<file path="config.mk">
export PLATFORM = ihp-sg13g2
export DESIGN_NAME = window_3x3_former
export DESIGN_NICKNAME = d
export VERILOG_FILES = /design/src/rtl/window_pkg.sv /design/src/rtl/raster_counter.sv /design/src/rtl/window_3x3_former.sv
export SDC_FILE = /design/constraint.sdc
export NUM_CORES = 1
export LEC_CHECK = 0
export BUFFER_PORTS_ARGS = -buffer_cell sg13g2_buf_2
export CAP_MARGIN = 0
export CORE_MARGIN = 20
export CORE_UTILIZATION = 47
export CTS_BUF_LIST = sg13g2_buf_4 sg13g2_buf_8 sg13g2_buf_16
export CTS_CLUSTER_DIAMETER = 200
export DETAILED_ROUTE_END_ITERATION = 6
export GPL_TIMING_DRIVEN = 0
export PLACE_DENSITY = 0.76
export SYNTH_ARGS = -nofsm -noshare
export SYNTH_HDL_FRONTEND = slang
export SYNTH_SLANG_ARGS = --single-unit
</file>
<file path="constraint.sdc">
create_clock -name i_clk -period 1.2 [get_ports i_clk]
set_input_delay 0.06 -clock i_clk [delete_from_list [all_inputs] [get_ports i_clk]]
set_output_delay 0.06 -clock i_clk [all_outputs]
set_load 0.02 [all_outputs]
</file>
<file path="src/rtl/window_pkg.sv">
// Shared types and window index names for the 3x3 window former and its kernels.
package window_pkg;

    localparam int WIN_SIZE = 3;
    localparam int PXL_DEF  = 8;

    typedef logic [2:0][PXL_DEF-1:0] rgb_t;
    typedef rgb_t [8:0]              window_t;

    // Index is row*3+col, row 0 on top, col 0 oldest.
    localparam int W_TL = 0;
    localparam int W_TC = 1;
    localparam int W_TR = 2;
    localparam int W_ML = 3;
    localparam int W_C  = 4;
    localparam int W_MR = 5;
    localparam int W_BL = 6;
    localparam int W_BC = 7;
    localparam int W_BR = 8;

endpackage

</file>
<file path="src/rtl/raster_counter.sv">
// Column/row raster position counter with end-of-line and end-of-frame flags.
module raster_counter #(
    parameter int IMG_WIDTH        = 640,
    parameter int IMG_HEIGHT_VALID = 478,
    localparam int CW = $clog2(IMG_WIDTH),
    localparam int RW = $clog2(IMG_HEIGHT_VALID + 2)
) (
    input  logic          i_clk,
    input  logic          i_reset,
    input  logic          i_step,
    output logic [CW-1:0] col,
    output logic [RW-1:0] row,
    output logic          o_eol,
    output logic          o_eof
);

    localparam logic [CW-1:0] COL_LAST = CW'(IMG_WIDTH - 1);
    localparam logic [RW-1:0] ROW_LAST = RW'(IMG_HEIGHT_VALID - 1);

    assign o_eol = (col == COL_LAST);
    assign o_eof = o_eol && (row == ROW_LAST);

    always_ff @(posedge i_clk) begin
        if (i_reset) begin
            col <= '0;
            row <= '0;
        end else if (i_step) begin
            if (o_eol) begin
                col <= '0;
                row <= o_eof ? '0 : row + RW'(1);
            end else begin
                col <= col + CW'(1);
            end
        end
    end

endmodule

</file>
<file path="src/rtl/window_3x3_former.sv">
// Shifts three vertically aligned pixel rows into a 3x3 RGB window and tags it
// with its centre coordinate; windows straddling a line boundary are suppressed.
module window_3x3_former
    import window_pkg::*;
#(
    parameter int PXL_CHANNEL = 8,
    parameter int IMG_WIDTH   = 640,
    parameter int IMG_HEIGHT  = 480,
    localparam int CW = $clog2(IMG_WIDTH),
    localparam int RW = $clog2(IMG_HEIGHT)
) (
    input  logic                              i_clk,
    input  logic                              i_reset,
    input  logic                              i_enable_rx,
    input  logic [2:0][PXL_CHANNEL-1:0]       i_row_top,
    input  logic [2:0][PXL_CHANNEL-1:0]       i_row_mid,
    input  logic [2:0][PXL_CHANNEL-1:0]       i_row_bot,
    output logic                              o_enable_tx,
    output logic [8:0][2:0][PXL_CHANNEL-1:0]  o_window,
    output logic [CW-1:0]                     o_center_x,
    output logic [RW-1:0]                     o_center_y,
    output logic                              o_last
);

    logic [WIN_SIZE-1:0][2:0][PXL_CHANNEL-1:0] top_r, mid_r, bot_r;
    logic [CW-1:0] col_cnt;
    logic [RW-1:0] row_cnt;
    logic          eol, eof;
    logic          full;

    raster_counter #(
        .IMG_WIDTH        (IMG_WIDTH),
        .IMG_HEIGHT_VALID (IMG_HEIGHT - 2)
    ) u_raster (
        .i_clk   (i_clk),
        .i_reset (i_reset),
        .i_step  (i_enable_rx),
        .col     (col_cnt),
        .row     (row_cnt),
        .o_eol   (eol),
        .o_eof   (eof)
    );

    // Stale columns from the previous line are never cleared; they are simply
    // not reported until two fresh columns have pushed them out.
    assign full = (col_cnt >= CW'(2));

    always_ff @(posedge i_clk) begin
        if (i_reset) begin
            top_r       <= '0;
            mid_r       <= '0;
            bot_r       <= '0;
            o_enable_tx <= 1'b0;
            o_last      <= 1'b0;
            o_center_x  <= '0;
            o_center_y  <= '0;
        end else begin
            o_enable_tx <= i_enable_rx && full;
            o_last      <= i_enable_rx && eof;
            if (i_enable_rx) begin
                top_r <= {i_row_top, top_r[WIN_SIZE-1:1]};
                mid_r <= {i_row_mid, mid_r[WIN_SIZE-1:1]};
                bot_r <= {i_row_bot, bot_r[WIN_SIZE-1:1]};
                if (full) begin
                    o_center_x <= col_cnt - CW'(1);
                    o_center_y <= row_cnt + RW'(1);
                end
            end
        end
    end

    for (genvar c = 0; c < WIN_SIZE; c++) begin : g_col
        assign o_window[c]              = top_r[c];
        assign o_window[WIN_SIZE + c]   = mid_r[c];
        assign o_window[2*WIN_SIZE + c] = bot_r[c];
    end

endmodule
</file>
==> results.toml <==
[cts]
ctsRootBufferMaster = "sg13g2_buf_8"
h-tree-depth = 3
cts_tree = "done"
tritoncts_num_sinks = 256
cts.reportedPaths.clkPinSlew_ps = 30
clock_path_buffers = 3
clock_latency_ps = 290
cts-buffers-inserted = 41

[logic_synthesis]
synthMostInstantiatedCell = "sg13g2_nand2_1"
synthDominantAreaCellType = "sg13g2_dfrbpq_1"
synth_top_cells_by_area = "sg13g2_dfrbpq_1, sg13g2_nand2_1, sg13g2_a21oi_1"
syn_inst = 1209
syn-mean-instance-area_um2 = 17.20
syn_area_um2 = 20790
synth-seq-area-share_pct = 60.32
synthTopCellsByCount = "sg13g2_nand2_1, sg13g2_dfrbpq_1, sg13g2_a21oi_1"
synth-main-ff-cell = "sg13g2_dfrbpq_1"
synth.lib_cells_used.distinct = 32
yosysWarnings = 1
netlist.area_leader.share_pct = 60.32
synth_seq_cells = 256

[floorplan]
tap-cell-count = 0
floorplan.die.height_um = 250.3
floorplan.io_pins = 312
die_width_um = 250.3
rows = 54
placeableCoreArea_um2 = 42820
floorplan.initialDensity_pct = 48.55
die_area_um2 = 62660

[route]
post-route-drc-count = 0
dr.pass1.iters = 4
final_antenna_violating_net_count = 0
wl_per_cell_um = 28.10
wl_um = 56350
routed_via_density = 5.486
vias = 11000
drt_first_iter_violations = 703

[timing]
grt_setup_unrepaired = "true"
hold_slack_ps = 98.25
final_hold_viol_count = 0
slew-limit-headroom_pct = 88.21
fin_setup_tns_ps = -0.1059
layout_worst_path_cycle_share_pct = 100.0
final.setup.worst_slack_ps = -0.1059
timing.final.setup_violations = 1
skew_ps = 6.420
fmax_mhz = 833.3
max_fanout_violation_count = 0
worstMarginPinSlew_ps = 295.6
fin_crit_ps = 1200
timing.final.max_slew_violations = 0

[run_status]
failing_checks = "negative setup slack"
outcome = "complete, but fails checks"

[cells_and_area]
area_delta_synth_final_pct = 41.40
layout.filler_cells = 2017
final_cell_area_um2 = 29400
n_antenna_cell = 0
final_net_count = 2082
post_layout_nonfiller_instances = 2005
final_util_pct = 68.66
layout-drive-gt1-share_pct = 21.80

[placed_design]
placed_cells = 1867
gp_congestion = 0.5577
numPortBuffers = 310
post-place-ws_ps = -495.6
post_dp_cell_area_um2 = 26130
detailedPlacementHpwl_um = 43160

[power_and_ir_drop]
leak_pwr_nw = 1039
peakVddDrop_v = 0.02296
design_power_total_mw = 20.47
power_per_cell_area_nw_per_um2 = 696.4

[job]
maxCapViolations = 0

[critical_path]
critical_path.n_buffers_inverters = 4
path_class = "reg2reg"
cp_cell_sequence = "buf_16 -> nor4_2 -> nand3_1 -> buf_4 -> buf_8 -> buf_16 -> and3_1 -> nor3_2"
end_kind = "register"
critical_path.startpoint_type = "register"
timing.critical_path.required_ps = 1360
slowest_delay_ps = 200
rrSetupSlack_ps = -0.1
crit_arrival_ps = 1360
crit_path_frequent_cell = "sg13g2_buf_16"
cpLargestDelayFamily = "simple AND/OR/NAND/NOR gates"
critical-path-slowest-cell = "sg13g2_dfrbpq_2"
critical_path.max_fanout = 8

[global_routing]
globalRouteTotalUtil_pct = 11.57
vias_in_the_first_global_route = 10870
grt_max_degree = 9
antenna_found_initial = 0
globalRoute.totalOverflow = 0
global_route_wire_length_before_repair_um = 82390

[min_path]
hp-class = "in2reg"
final timing paths:
kind	startpoint	endpoint	depth (start not counted)
setup / recovery	u_raster.col[4]$_SDFFE_PP0P_	o_center_x[0]$_SDFFE_PP0P_	8
hold / removal	i_enable_rx	u_raster.col[6]$_SDFFE_PP0P_	4
hold reg to reg	o_center_x[5]$_SDFFE_PP0P_	o_center_x[5]$_SDFFE_PP0P_	2
setup reg to reg	u_raster.col[4]$_SDFFE_PP0P_	o_center_x[0]$_SDFFE_PP0P_	8
cell type report:
| class | count | area (um2) | area share, % |
|---|---|---|---|
| sequential | 256 | 12550 | 42.69 |
| multi-input combinational | 836 | 7140 | 24.29 |
| timing repair buffer | 504 | 5124 | 17.43 |
| tie | 256 | 1858 | 6.320 |
| clock buffer | 41 | 1664 | 5.660 |
| buffer | 102 | 1007 | 3.425 |
| inverter | 10 | 56.25 | 0.1913 |
metal layers:
metal   up-vias  routed length (um)  global-route usage (%)  part of all wire, %
Metal1     5560                   -                       -                    -
Metal2     5057               30340                   30.89                   54
Metal3      381               22870                   16.48                   41
Metal4        2                3119                  0.5174                  5.5
Metal5        -                  22                       0                0.039
cell usage in the layout, fill, tap and decap left out, drive strengths merged, types with 12 or more instances in the layout:
cell | netlist | final
buf | 106 | 574
nand2 | 448 | 448
tiehi | 1 | 256
dfrbpq | 256 | 256
a21oi | 242 | 242
dlygate4sd3 | 0 | 73
nor3 | 34 | 34
nand3 | 16 | 16
nor2 | 13 | 13
o21ai | 12 | 12
timing repair:
item / 4_1_cts / 5_1_grt
endpoints found under the hold margin: 73 / 0
endpoints found under the setup margin: 93 / 52
setup buffers: 13 / 15
hold buffers: 73 / 0
pin swaps: 12 / 22
resized for setup: 28 / 29
worst register-to-register path, delay by kind of cell (launching register included):
kind                   cells  stage delay (ps)
buffers and inverters      4              360
flip-flops                 1              200
AND/OR/NAND/NOR            4              510
report_power, final:
group	total, mW	internal, mW	switching (mW)
Sequential	12.1	11.9	0.142
Clock	6.87	4.42	2.45
Combinational	1.55	0.634	0.912
registers in the layout (all words and copies together), names as in the netlist:
register,flops
o_center_x,10
o_last,1
o_center_y,9
o_window,216
u_raster.row,9
o_enable_tx,1
u_raster.col,10
logic make-up after synthesis:
logic type	count (synthesis)	share of synthesized area (%)
and+or+nand+nor	564	21.63
AOI/OAI and AO/OA	258	11.39
DFF	256	60.32
buffers and inverters	116	5.647
xor gates and xnor gates	14	0.9775
other	1	0.03491
No activity file was read; power rests on OpenSTA's default activity.
